<file path="config.mk">
export PLATFORM = ihp-sg13g2
export DESIGN_NAME = param_data_memory
export DESIGN_NICKNAME = d
export VERILOG_FILES = /design/src/rtl/param_data_memory.sv
export SDC_FILE = /design/constraint.sdc
export NUM_CORES = 1
export LEC_CHECK = 0
export ABC_AREA = 1
export BUFFER_PORTS_ARGS = -buffer_cell sg13g2_buf_2
export CAP_MARGIN = 20
export CORE_MARGIN = 25
export CORE_UTILIZATION = 40
export CTS_CLUSTER_SIZE = 6
export DETAILED_ROUTE_END_ITERATION = 6
export GPL_TIMING_DRIVEN = 1
export HOLD_SLACK_MARGIN = 0.03
export REMOVE_ABC_BUFFERS = 1
export SKIP_CTS_REPAIR_TIMING = 1
export SLEW_MARGIN = 5
export SYNTH_ARGS = -nofsm -noshare
export SYNTH_HDL_FRONTEND = slang
export SYNTH_SLANG_ARGS = --single-unit
</file>
<file path="constraint.sdc">
create_clock -name clk -period 4.3 [get_ports clk]
set_input_delay 0.86 -clock clk [delete_from_list [all_inputs] [get_ports clk]]
set_output_delay 0.86 -clock clk [all_outputs]
set_load 0.005 [all_outputs]
</file>
<file path="src/rtl/param_data_memory.sv">
// rtl/param_data_memory.sv - word-addressed RAM with post-reset clear sweep and fixed-latency responses
// Optional error counter output guarded by DMEM_ERR_COUNT_EN.
module param_data_memory #(
    parameter int DATA_W     = 12,
    parameter int ADDR_W     = 12,
    parameter int DEPTH      = 24,
    parameter int RD_LATENCY = 1
) (
    input  logic              clk,
    input  logic              reset,
    output logic              init_done,
    input  logic              req_valid,
    output logic              req_ready,
    input  logic              req_we,
    input  logic [ADDR_W-1:0] req_addr,
    input  logic [DATA_W-1:0] req_wdata,
    output logic              rsp_valid,
    output logic              rsp_we,
    output logic [DATA_W-1:0] rsp_rdata,
    output logic              rsp_err
`ifdef DMEM_ERR_COUNT_EN
    ,
    output logic [7:0]        err_count
`endif
);

    localparam int IDX_W = (DEPTH > 1) ? $clog2(DEPTH) : 1;

    typedef enum logic {INIT, RUN} state_t;

    state_t            state;
    logic [IDX_W-1:0]  cnt;
    logic [DATA_W-1:0] mem [DEPTH];

    logic              pipe_valid [RD_LATENCY];
    logic              pipe_we    [RD_LATENCY];
    logic              pipe_err   [RD_LATENCY];
    logic [DATA_W-1:0] pipe_rdata [RD_LATENCY];

    logic             accept;
    logic             addr_err;
    logic [IDX_W-1:0] idx;

    // Compare one bit wider so DEPTH == 2**ADDR_W does not wrap to zero.
    assign addr_err  = ({1'b0, req_addr} >= (ADDR_W + 1)'(DEPTH));
    assign idx       = req_addr[IDX_W-1:0];
    assign req_ready = (state == RUN);
    assign init_done = (state == RUN);
    assign accept    = req_valid && req_ready;

    always_ff @(posedge clk) begin
        if (reset) begin
            state <= INIT;
            cnt   <= '0;
        end else if (state == INIT) begin
            cnt <= cnt + 1'b1;
            if (cnt == IDX_W'(DEPTH - 1))
                state <= RUN;
        end
    end

    // Reset has priority: nothing is written on a reset edge, the sweep clears afterwards.
    always_ff @(posedge clk) begin
        if (!reset) begin
            if (state == INIT)
                mem[cnt] <= '0;
            else if (accept && req_we && !addr_err)
                mem[idx] <= req_wdata;
        end
    end

    // Payload is forced to zero whenever a stage is empty, so idle outputs read as zero.
    always_ff @(posedge clk) begin
        if (reset) begin
            for (int k = 0; k < RD_LATENCY; k++) begin
                pipe_valid[k] <= 1'b0;
                pipe_we[k]    <= 1'b0;
                pipe_err[k]   <= 1'b0;
                pipe_rdata[k] <= '0;
            end
        end else begin
            pipe_valid[0] <= accept;
            pipe_we[0]    <= accept && req_we;
            pipe_err[0]   <= accept && addr_err;
            pipe_rdata[0] <= (accept && !req_we && !addr_err) ? mem[idx] : '0;
            for (int k = 1; k < RD_LATENCY; k++) begin
                pipe_valid[k] <= pipe_valid[k-1];
                pipe_we[k]    <= pipe_we[k-1];
                pipe_err[k]   <= pipe_err[k-1];
                pipe_rdata[k] <= pipe_rdata[k-1];
            end
        end
    end

    assign rsp_valid = pipe_valid[RD_LATENCY-1];
    assign rsp_we    = pipe_we[RD_LATENCY-1];
    assign rsp_err   = pipe_err[RD_LATENCY-1];
    assign rsp_rdata = pipe_rdata[RD_LATENCY-1];

`ifdef DMEM_ERR_COUNT_EN
    always_ff @(posedge clk) begin
        if (reset)
            err_count <= '0;
        else if (accept && addr_err && err_count != 8'hFF)
            err_count <= err_count + 8'd1;
    end
`endif

endmodule

</file>
# After elaboration in Yosys (flattened, before gate mapping)
# Memory sizes are Yosys's and may differ from the RTL's.
# Cells that the tools add are included.
[totals]
register_bits = 6
ram_bits = 303
out_inout_bits = 17
n_memories = 5
[classes]
add_sub_neg = 1
magnitude_cmp = 1
eq_ne = 1
muxes = 24
reduce_logical = 13
[memory_table]
columns = ["name", "words", "width", "rd", "rd_ports_with_merged_regs", "write_ports", "line_no", "text"]
rows = [
  ["mem", 24, 12, 1, 0, 1, "33", "logic [DATA_W-1:0] mem [DEPTH];"],
  ["pipe_rdata", 1, 12, 1, 0, 1, "38", "logic [DATA_W-1:0] pipe_rdata [RD_LATENCY];"],
  ["pipe_err", 1, 1, 1, 0, 1, "37", "logic pipe_err [RD_LATENCY];"],
  ["pipe_valid", 1, 1, 1, 0, 1, "35", "logic pipe_valid [RD_LATENCY];"],
  ["pipe_we", 1, 1, 1, 0, 1, "36", "logic pipe_we [RD_LATENCY];"],
]
[op_table]
columns = ["op", "count"]
rows = [
  ["two-way mux 12 bit", 3],
  ["OR reduction 12 bit", 2],
  ["two-way mux 1 bit", 20],
  ["greater-or-equal comparator 12 x 5 -> 1 bit, second input constant", 1],
  ["logical AND 1 bit", 6],
  ["adder 5 x 1 -> 5 bit, second input constant", 1],
  ["== test 5 bit, second input constant", 1],
  ["two-way mux 5 bit", 1],
  ["OR reduction 1 bit", 3],
  ["logical NOT 1 bit", 2],
]

# Logic depth before layout (Yosys ltp)
# Gate-level depths: netlist of run 1.
[logic_depth]
ltp_word = 9
depth_mapped = 15

# Worst setup path before layout of run 1
# No wires, ideal clock.
[synth_path]
path_kind = "in2reg"
startpoint = "in req_addr[4]"
endpoint = "mem mem[10][5]"
setup_time_ps = 119
arrival_time_ps = 1916
t_required_ps = 4181
slack_ps = 2265
path_stages = 15
n_path_buf = 6
cell_sequence = "buf_4 nand2_2 nor2b_1 nand3_1 buf_4 buf_8 o21ai_1 nand2_2 nor2b_2 buf_8 buf_16 nand2_2 buf_8 nand2_1 nand2_1"
[synth_between]
elab_chain_len = 9
elab_cells_between_ends = 11
cone_classes = "order compare (1); mux (7); reduce/logical (3)"
[synth_lines]
columns = ["element", "line_no", "text"]
rows = [
  ["from (decl)", "15", "input logic [ADDR_W-1:0] req_addr,"],
  ["greater-or-equal comparator 12 x 5 -> 1 bit", "45", "assign addr_err = ({1'b0, req_addr} >= (ADDR_W + 1)'(DEPTH));"],
  ["logical NOT 1 bit", "67", "else if (accept && req_we && !addr_err)"],
  ["logical AND 1 bit", "67", ""],
  ["two-way mux 1 bit", "67", ""],
  ["two-way mux 1 bit", "65", "if (state == INIT)"],
  ["two-way mux 1 bit", "64", "if (!reset) begin"],
  ["two-way mux 1 bit (implied by the code)", "68", "mem[idx] <= req_wdata;"],
  ["OR reduction 12 bit (no source line)", "-", ""],
  ["two-way mux 12 bit (no source line) (tied with other cells)", "-", ""],
  ["to (decl)", "33", ""],
]
# Several ways; a longest one is shown, not always the timed one.

# Final worst setup path of run 1
[layout_path]
startpoint = "in req_we"
endpoint = "mem mem[21][3]"
[layout_between]
elab_chain_len = 8
elab_cells_between_ends = 10
cone_classes = "mux (7); reduce/logical (3)"
[layout_lines]
columns = ["element", "line_no", "text"]
rows = [
  ["from (decl)", "14", "input logic req_we,"],
  ["logical AND 1 bit (*) (2 in a row)", "67", ""],
  ["two-way mux 1 bit (*)", "67", ""],
  ["two-way mux 1 bit (*)", "65", ""],
  ["two-way mux 1 bit (*)", "64", ""],
  ["two-way mux 1 bit (implied by the code) (*)", "68", ""],
  ["OR reduction 12 bit (no source line)", "-", ""],
  ["two-way mux 12 bit (no source line) (tied with other cells)", "-", ""],
]
# Every way passes the cells marked *; elsewhere a longest branch is shown, timed or not.

==> results.md, run 1 <==
* Worst-path fanout max at 8
* Via Count at 14500
* Crit path DAT at between 3 and 4 ns
* Max-slew headroom at between 60% and 70%
* WL final at 67000 um
* Pwr Total at between 7 and 8 mW
* Number of nets with antenna violations after routing at 0
* Min-delay worst type: flop to flop
* Sequential area share after synthesis at 49.4%
* Shortest period the worst path allows at just under 3 ns
* Most frequent cells in the layout: nand2_1 (564), nand3_1 (388), dfrbpq_1 (309), tiehi (309), buf_1 (243)
* Setup TNS at 0 ns
* Area growth syn-to-layout at 14.9%
* Vias/cell at ~5.7
* TAP cells at 0
* Max Clk Rate at ~340 MHz
* Clock Tree Root: buf_8
* Antenna Diode Count at 0
* Static Leak at ~2600 nW
* First-pass GRT wire length at 103000 um
* Routability Congestion at 0.473
* Worst vdd ir at approximately 0.009 V
* Vias in the first global route at between 10000 and 15000
* Post-Syn Instances at 2065
* # fillers at 4547
* H-tree levels at 3
* Area of the multi-input gates at ~0.012 sq mm
* Critical path class: primary input to flop
* Yosys warning count at 1
* CTS tree: built
* Share of layout cells above drive strength 1 at under 10%
* Post-Place Cells at around 2500
* Initial antenna violation count at 0
* # IOs at 45
* RSZ-0062 raised after global routing: false
* Full die area at roughly 0.11 sq mm
* Drt first pass iters at 4
* Slew @ Worst Pin at between 0.7 and 0.8 ns
* Die H at between 300 and 400 um
* Die width at about 330 um
* Total of max-cap violations at 0
* Routed length per instance at between 20 and 30 um
* Combinational share of power at 3.9%
* Clock network latency to the later pin of the worst-skew pair at about 0.34 ns
* Synth area leaders: dfrbpq_1 (49%), nand2_1 (13%), nand3_1 (11%)
* Layout Skew at ~0.0094 ns
* Slew Viols, Final at 0
* Port Buffer Count at 44
* Top-area cell type share of the netlist area at between 40% and 50%
* Leading area contributor after synthesis: dfrbpq_1
* Fin cells at about 2500
* Clock sink count at approximately 310
* Syn avg cell area at between 10 and 15 sq um
* Post-Synthesis Cell Area at 0.0306 sq mm
* Part of the power in registers at 54.3%
* Most common cell after layout, fill and taps aside: nand2_1
* Fin worst setup slack at 1.34 ns
* Hpwl dp at 51900 um
* Req. time, crit path at approximately 4.5 ns
* Post-synth cell types at 23
* Grt ovf at 0
* Internal power at roughly 6.0 mW
* Core area at approximately 0.075 sq mm
* Final instance area at approximately 0.035 sq mm
* Worst-path clk slew at around 0.02 ns
* Setup violations, final at 0
* Period utilisation layout at ~70%
* Sequential cell area at 0.0151 sq mm
* Site Rows at between 70 and 80
* Status: finished clean
* Pin count of the biggest net entering global routing at 9
* Switching power at 1.17 mW
* Clock power frac at about two fifths
* CP Capture Type: flop
* Max-fanout violation count at 0
* Hold Vio Cnt, Final at 0
* Deepest clock path buffer count at 3
* FF-to-FF setup slack at ~1.7 ns
* Flops & latches, synth at slightly above 300
* Global Route Usage Sum at 8.13%
* Num CTS Buffers at 61
* Initial Util at between 40 and 50%
* DRC at 0
* Hold_ws at between 0.2 and 0.3 ns
* Pwr Density at roughly 200 mW/mm^2
* Switching share of total power at around 16%
* CP Launch Type: primary input
* DRT iter0 DRCs at 796
* Layout Utilization at a little under half
* Nets at between 2000 and 3000
* Worst slack at placement at 1.03 ns
* Placed instance area at about 0.032 sq mm
==> per-layer routing <==
layer / vias up / part of all wire, % / routed length (um) / GRT usage (%)
Metal4: 2 / 3.5 / 2370 / 0.0632
Metal1: 7543 / - / - / -
Metal3: 340 / 45 / 30000 / 13.4
Metal2: 6630 / 52 / 34700 / 19.6
Metal5: - / 0.0090 / 6 / 0
==> registers in the layout, summed over array words and instances, names as in the netlist <==
name        count
cnt             5
pipe_we         1
pipe_err        1
init_done       1
pipe_valid      1
mem           288
pipe_rdata     12
==> cell usage after synthesis <==
cell type	n
nand2_1	564
nand3_1	388
dfrbpq_1	309
o21ai_1	151
nand2b_1	102
a21oi_1	88
inv_1	80
buf_1	73
nand2_2	67
nor2_1	54
buf_4	49
buf_2	39
buf_8	36
nor2b_1	23
nor3_1	15
and3_1	9
nor2b_2	5
buf_16	4
and2_1	3
nor2_2	2
nor3_2	2
inv_2	1
tiehi	1
==> critical path, stage by stage <==
cell	delay, ns
buf_2	0.05
inv_1	0.05
nor3_2	0.23
nand3_1	0.43
nand2_1	0.09
nand2_1	0.18
nor2_1	0.39
buf_1	0.27
buf_1	0.22
buf_1	0.21
nand3_1	0.12
nand2_1	0.06
==> power by group through the flow <==
| stage | Combinational, mW | Clock [mW] | Sequential (mW) |
|---|---|---|---|
| finish | 0.279 | 3.00 | 3.90 |
| CTS | 0.272 | 3.02 | 3.90 |
| detailed placement | 0.271 | 0 | 3.93 |
| global route | 0.313 | 3.13 | 3.90 |
| global placement | 0.270 | 0 | 3.93 |
| floorplan | 0.146 | 0 | 3.93 |
==> logic make-up after synthesis <==
logic type             after synthesis  share of synthesized area, %
flip-flops                         309                          49.4
AND/OR/NAND/NOR                   1234                          33.5
buffers and inverters              282                          10.0
AO/OA/AOI/OAI                      239                          7.08
other                                1                        0.0237
==> final timing paths <==
path	from	to	cells past startpoint
worst max-delay path	req_we	mem[21][3]$_DFFE_PP_	12
worst min-delay path	mem[15][5]$_DFFE_PP_	mem[15][5]$_DFFE_PP_	2
worst max register to register	init_done$_SDFF_PP0_	mem[21][3]$_DFFE_PP_	11
worst min register to register	mem[15][5]$_DFFE_PP_	mem[15][5]$_DFFE_PP_	2
==> final cells by class <==
type | count | share of cell area (%)
multi-input combinational | 1473 | 35.3
inverter | 81 | 1.26
clock buffer | 66 | 7.89
timing repair buffer | 288 | 6.17
tie | 309 | 6.37
sequential | 309 | 43.0
(Power assumes the default switching activity.)
==> run 2: changes to the inputs <==
clock period = 2.9 ns   (was 4.3 ns; I/O delays follow)
==> results.md, run 2 (synthesis gave the netlist of run 1 again) <==
* Fin cells at between 2000 and 3000
* Req. time, crit path at about 3.1 ns
* Layout Skew at around 0.012 ns
* Pwr Density at 300 mW/mm^2
* Num CTS Buffers at 61
* Status: finished clean
* Die width at 327 um
* Setup violations, final at 0
* Area growth syn-to-layout at 16.1%
* Max-slew headroom at roughly three quarters
* Site Rows at between 70 and 80
* Crit path DAT at 2.57 ns
* Clock sink count at between 300 and 400
* Port Buffer Count at 44
* Most common cell after layout, fill and taps aside: nand2_1
* # IOs at 45
* Die H at 327 um
* Slew Viols, Final at 0
* Hpwl dp at ~52000 um
* Min-delay worst type: flop to flop
* CP Launch Type: primary input
* Largest Register: mem
* Antenna Diode Count at 0
* RSZ-0062 raised after global routing: false
* Wl on Metal2 at 35300 um
* Worst-path clk slew at around 0.02 ns
* Shortest period the worst path allows at 2.35 ns
* Period utilisation layout at 81.1%
* Deepest clock path buffer count at 3
* Routability Congestion at 0.476
* Grt ovf at 0
* Nets at about 2600
* Number of nets with antenna violations after routing at 0
* Sequential cell area at between 0.015 and 0.02 sq mm
* Most frequent cells in the layout: nand2_1 (564), nand3_1 (388), dfrbpq_1 (309), tiehi (309), buf_1 (213)
* Largest regs: mem: 288 flops, pipe_rdata: 12 flops, cnt: 5 flops
* Static Leak at 2630 nW
* Core area at approximately 0.075 sq mm
* CP Capture Type: flop
* Initial Util at 40.8%
* Slew @ Worst Pin at around 0.65 ns
* Share of layout cells above drive strength 1 at 9.31%
* Metal4 wire length at between 2000 and 2500 um
* Pin count of the biggest net entering global routing at 9
* Critical path class: primary input to flop
* Vias/cell at about 5.7
* Clock Tree Root: buf_8
* Hold Vio Cnt, Final at 0
* Total of max-cap violations at 0
* Via Count at about 15000
* Drt first pass iters at 5
* Post-Place Cells at 2479
* Area of the multi-input gates at 0.0124 sq mm
* DRT iter0 DRCs at between 800 and 900
* CTS tree: built
* H-tree levels at 3
* Metal3 routed WL at just under 30000 um
* Routed length per instance at 26.2 um
* Worst-path fanout max at 8
* First-pass GRT wire length at approximately 100000 um
* Clock network latency to the later pin of the worst-skew pair at around 0.34 ns
* WL final at approximately 67000 um
* Full die area at 0.107 sq mm
* # fillers at approximately 4600
* Global Route Usage Sum at slightly above 8%
* Max FFs per register at between 200 and 300
* Initial antenna violation count at 0
* TAP cells at 0
* DRC at 0
* Worst vdd ir at slightly below 0.01 V
* Max Clk Rate at between 400 and 500 MHz
* Max-fanout violation count at 0
* Vias in the first global route at around 15000
* Setup TNS at 0 ns
-- run 2: cell types whose count changed in the layout (fill, tap and decap cells not counted), sizes merged --
| cell | change |
|---|---|
| buf | +19 |
-- run 2: cell type report --
class | count | share of cell area (%)
Tie cell | 309 | 6.30
Inverter | 81 | 1.24
Sequential cell | 309 | 42.6
Multi-Input combinational cell | 1473 | 35.0
Timing Repair Buffer | 307 | 7.14
Clock buffer | 66 | 7.80
-- run 2: path summary, 6_finish.rpt --
path,startpoint,to,slack (ns),cells after the start
max,req_we,mem[19][0]$_DFFE_PP_,0.55,10
min,mem[10][11]$_DFFE_PP_,mem[10][11]$_DFFE_PP_,0.28,2
max reg2reg,init_done$_SDFF_PP0_,mem[19][0]$_DFFE_PP_,0.58,9
min reg2reg,mem[10][11]$_DFFE_PP_,mem[10][11]$_DFFE_PP_,0.28,2
-- run 2: through the flow --
| step | setup WS (ns) | utilization, % | cell area (sq um) | power (mW) | hold slack (ns) |
|---|---|---|---|---|---|
| global placement | 0.203 | 43.7 | 32800 | 6.24 | 0.274 |
| detailed placement | 0.167 | 43.7 | 32800 | 6.24 | 0.277 |
| finish | 0.549 | 47.4 | 35600 | 10.7 | 0.283 |
| floorplan | -0.791 | - | 30300 | 6.04 | 0.264 |
| CTS | 0.524 | 47.4 | 35600 | 10.7 | 0.284 |
| global route | 0.305 | 47.4 | 35600 | 10.9 | 0.293 |
-- run 2: report_power, final --
| group | total (mW) | internal, mW | switching (mW) |
|---|---|---|---|
| sequential | 5.78 | 5.78 | 0.00173 |
| combinational | 0.427 | 0.114 | 0.313 |
| clock | 4.46 | 3.03 | 1.43 |
| total | 10.7 | 8.92 | 1.74 |
-- run 2: worst max-delay path, cell delays in order --
cell     delay [ns]
buf_2          0.05
inv_1          0.05
nor3_2         0.24
nand3_1        0.31
buf_1          0.20
buf_1          0.19
nor2b_1        0.46
buf_2          0.30
nand3_1        0.12
nand2_1        0.06
-- run 2: per-layer routing --
metal | GRT usage, % | share of wire (%) | vias up
Metal5 | 0 | 0 | -
Metal4 | 0.174 | 3.5 | 0
Metal3 | 12.8 | 44 | 333
Metal2 | 20.3 | 53 | 6623
Metal1 | - | - | 7577
==> run 3: changes to the inputs <==
ABC_AREA = 0   (was 1)
clock period = 2.4 ns   (was 2.9 ns; I/O delays follow)
==> results.md, run 3 <==
* R2R cell count at 6
* Site Rows at 71
* Flops & latches, synth at 309
* TAP cells at 0
* Slowest-stage cell, CP: nand3_1
* Largest Register: mem
* Internal power at between 10 and 15 mW
* Initial antenna violation count at 0
* Worst R2R Start: init_done$_SDFF_PP0_
* Synth area leaders: dfrbpq_1 (52%), o21ai_1 (10%), nand3_1 (9.3%)
* CP max stage delay at roughly 0.44 ns
* Switching share of total power at between 10% and 20%
* Fin worst setup slack at 0.446 ns
* Req. time, crit path at around 2.5 ns
* Worst-path clk slew at ~0.02 ns
* Most frequent cells in the layout: o21ai_1 (336), dfrbpq_1 (309), tiehi (309), nand3_1 (302), inv_1 (292)
* H-tree levels at 3
* Metal3 routed WL at just under 30000 um
* CP cell instances: buf_2, nor4_2, and3_2, buf_1, nand3_1, buf_2, nor4_1
* Pwr Density at roughly 400 mW/mm^2
* Largest family of logic cells by synthesized area: simple AND/OR/NAND/NOR gates
* Metal4 wire length at 2630 um
* Static Leak at 2590 nW
* Setup TNS at 0 ns
* Clock power frac at between 30% and 40%
* XOR/XNOR Fraction of Synth Area at 0.198%
* Post-Synthesis Cell Area at 0.0294 sq mm
* Core area at about 0.073 sq mm
* Mux cell area share after synthesis at slightly above 6%
* Max-slew headroom at between 80% and 90%
* Pin count of the biggest net entering global routing at 9
* Worst Hold Depth at 2
* Full die area at 0.103 sq mm
* Share of layout cells above drive strength 1 at under 10%
* Period utilisation layout at about four fifths
* Status: finished clean
* Worst vdd ir at about 0.0099 V
* Min-delay worst type: flop to flop
* Wl on Metal2 at ~33000 um
* Top-area cell type share of the netlist area at ~52%
* CP Capture Type: flop
* Max-fanout violation count at 0
* Clock Tree Root: buf_8
* RSZ-0062 raised after global routing: false
* Simple-Gate Fraction of Synth Area at about 15%
* Part of the power in registers at between 50% and 60%
* Most common cell in the netlist: o21ai_1
* Setup violations, final at 0
* Hold path start: mem[15][11]$_DFFE_PP_
* Deepest clock path buffer count at 3
* Vias in the first global route at around 14000
* DRC at 0
* Initial Util at between 40 and 50%
* Drt first pass iters at 5
* Top_reg_cell synth: dfrbpq_1
* Grt ovf at 0
* CP Launch Type: primary input
* Post-synthesis compound-gate area fraction at between 10 and 15%
* Layout Skew at about 0.014 ns
* Nets at roughly 2200
* Hpwl dp at just under 50000 um
* Die H at 321 um
* Leading area contributor after synthesis: dfrbpq_1
* Via Count at 13300
* Cell mode on critical path: buf_2
* Hold Vio Cnt, Final at 0
* Switching power at 2.43 mW
* Post-Syn Instances at 1713
* Critical path class: primary input to flop
* # IOs at 45
* CTS tree: built
* Synth top cells by count: o21ai_1 (336), dfrbpq_1 (309), nand3_1 (302)
* Routed length per instance at about 30 um
* Sequential area share after synthesis at roughly half
* DRT iter0 DRCs at 770
* Slew Viols, Final at 0
* Largest regs: mem: 288 flops, pipe_rdata: 12 flops, cnt: 5 flops
* Slew @ Worst Pin at around 0.48 ns
* Number of nets with antenna violations after routing at 0
* Max FFs per register at approximately 290
* Clock network latency to the later pin of the worst-skew pair at about 0.34 ns
* Max Clk Rate at approximately 510 MHz
* Crit path DAT at ~2.1 ns
* WL final at around 65000 um
* Post-synth cell types at 34
* Antenna Diode Count at 0
* Yosys warning count at 1
* Global Route Usage Sum at under 10%
* Vias/cell at around 6.1
* Port Buffer Count at between 40 and 50
* Num CTS Buffers at 61
* Combinational share of power at just over 7%
* Routability Congestion at around 0.49
* First-pass GRT wire length at about 98000 um
* Critical path origin: req_addr[8]
* Worst-path fanout max at 7
* Most common cell after layout, fill and taps aside: o21ai_1
* Area growth syn-to-layout at 16.6%
* Shortest period the worst path allows at between 1.5 and 2 ns
* Total of max-cap violations at 0
* Syn avg cell area at about 17 sq um
* Worst slack at placement at ~0.084 ns
* Clock sink count at roughly 310
* Die width at roughly 320 um
-- run 3: power groups by stage --
stage	clock network (mW)	registers, mW	logic (mW)
after detailed placement	0	7.38	0.939
final	5.38	7.34	0.966
after CTS	5.41	7.34	0.949
after global placement	0	7.37	0.926
after floorplan	0	7.32	0.612
after global routing	5.59	7.37	1.06
-- run 3: final cells by class --
cell class              count  area (sq um)
tie cells                 309          2240
clock buffers              66          2780
multi-input cells         940         10300
flip-flops and latches    309         15100
fillers                  4181         38200
repair buffers            275          2200
inverters                 293          1610
-- run 3: worst max-delay path, delay by kind of cell --
| family | cells | cell delay, ns |
|---|---|---|
| buf+inv | 3 | 0.48 |
| simple gates | 4 | 1.12 |
-- run 3: final timing paths --
kind	endpoint	slack [ns]
worst max-delay path	pipe_rdata[0][11]$_SDFF_PP0_	0.45
worst min-delay path	mem[15][11]$_DFFE_PP_	0.30
worst max register to register	pipe_rdata[0][11]$_SDFF_PP0_	0.51
worst min register to register	mem[15][11]$_DFFE_PP_	0.30
-- run 3: cells by family after synthesis --
kind of cell	after synthesis
buffers and inverters	463
XOR/XNOR	4
AND/OR/NAND/NOR	475
multiplexers	48
other	1
flip-flops	309
AO/OA/AOI/OAI	413
-- run 3: routing by layer --
metal   global-route usage [%]  vias up  share of wire [%]
Metal5                       0        -              0.011
Metal4                   0.235        4                4.0
Metal3                    13.3      380                 45
Metal2                    19.9     6253                 51
Metal1                       -     6712                  -
-- run 3: metrics by stage --
stage	cells	util [%]	hold WS (ns)	area (sq um)	total power, mW
6_report	2192	47.3	0.296	34300	13.7
5_1_grt	2192	47.3	0.308	34300	14.0
4_1_cts	2192	47.3	0.298	34300	13.7
3_5_place_dp	2126	43.4	0.288	31500	8.32
3_3_place_gp	2126	43.4	0.287	31500	8.29
2_1_floorplan	1851	-	0.277	29300	7.94
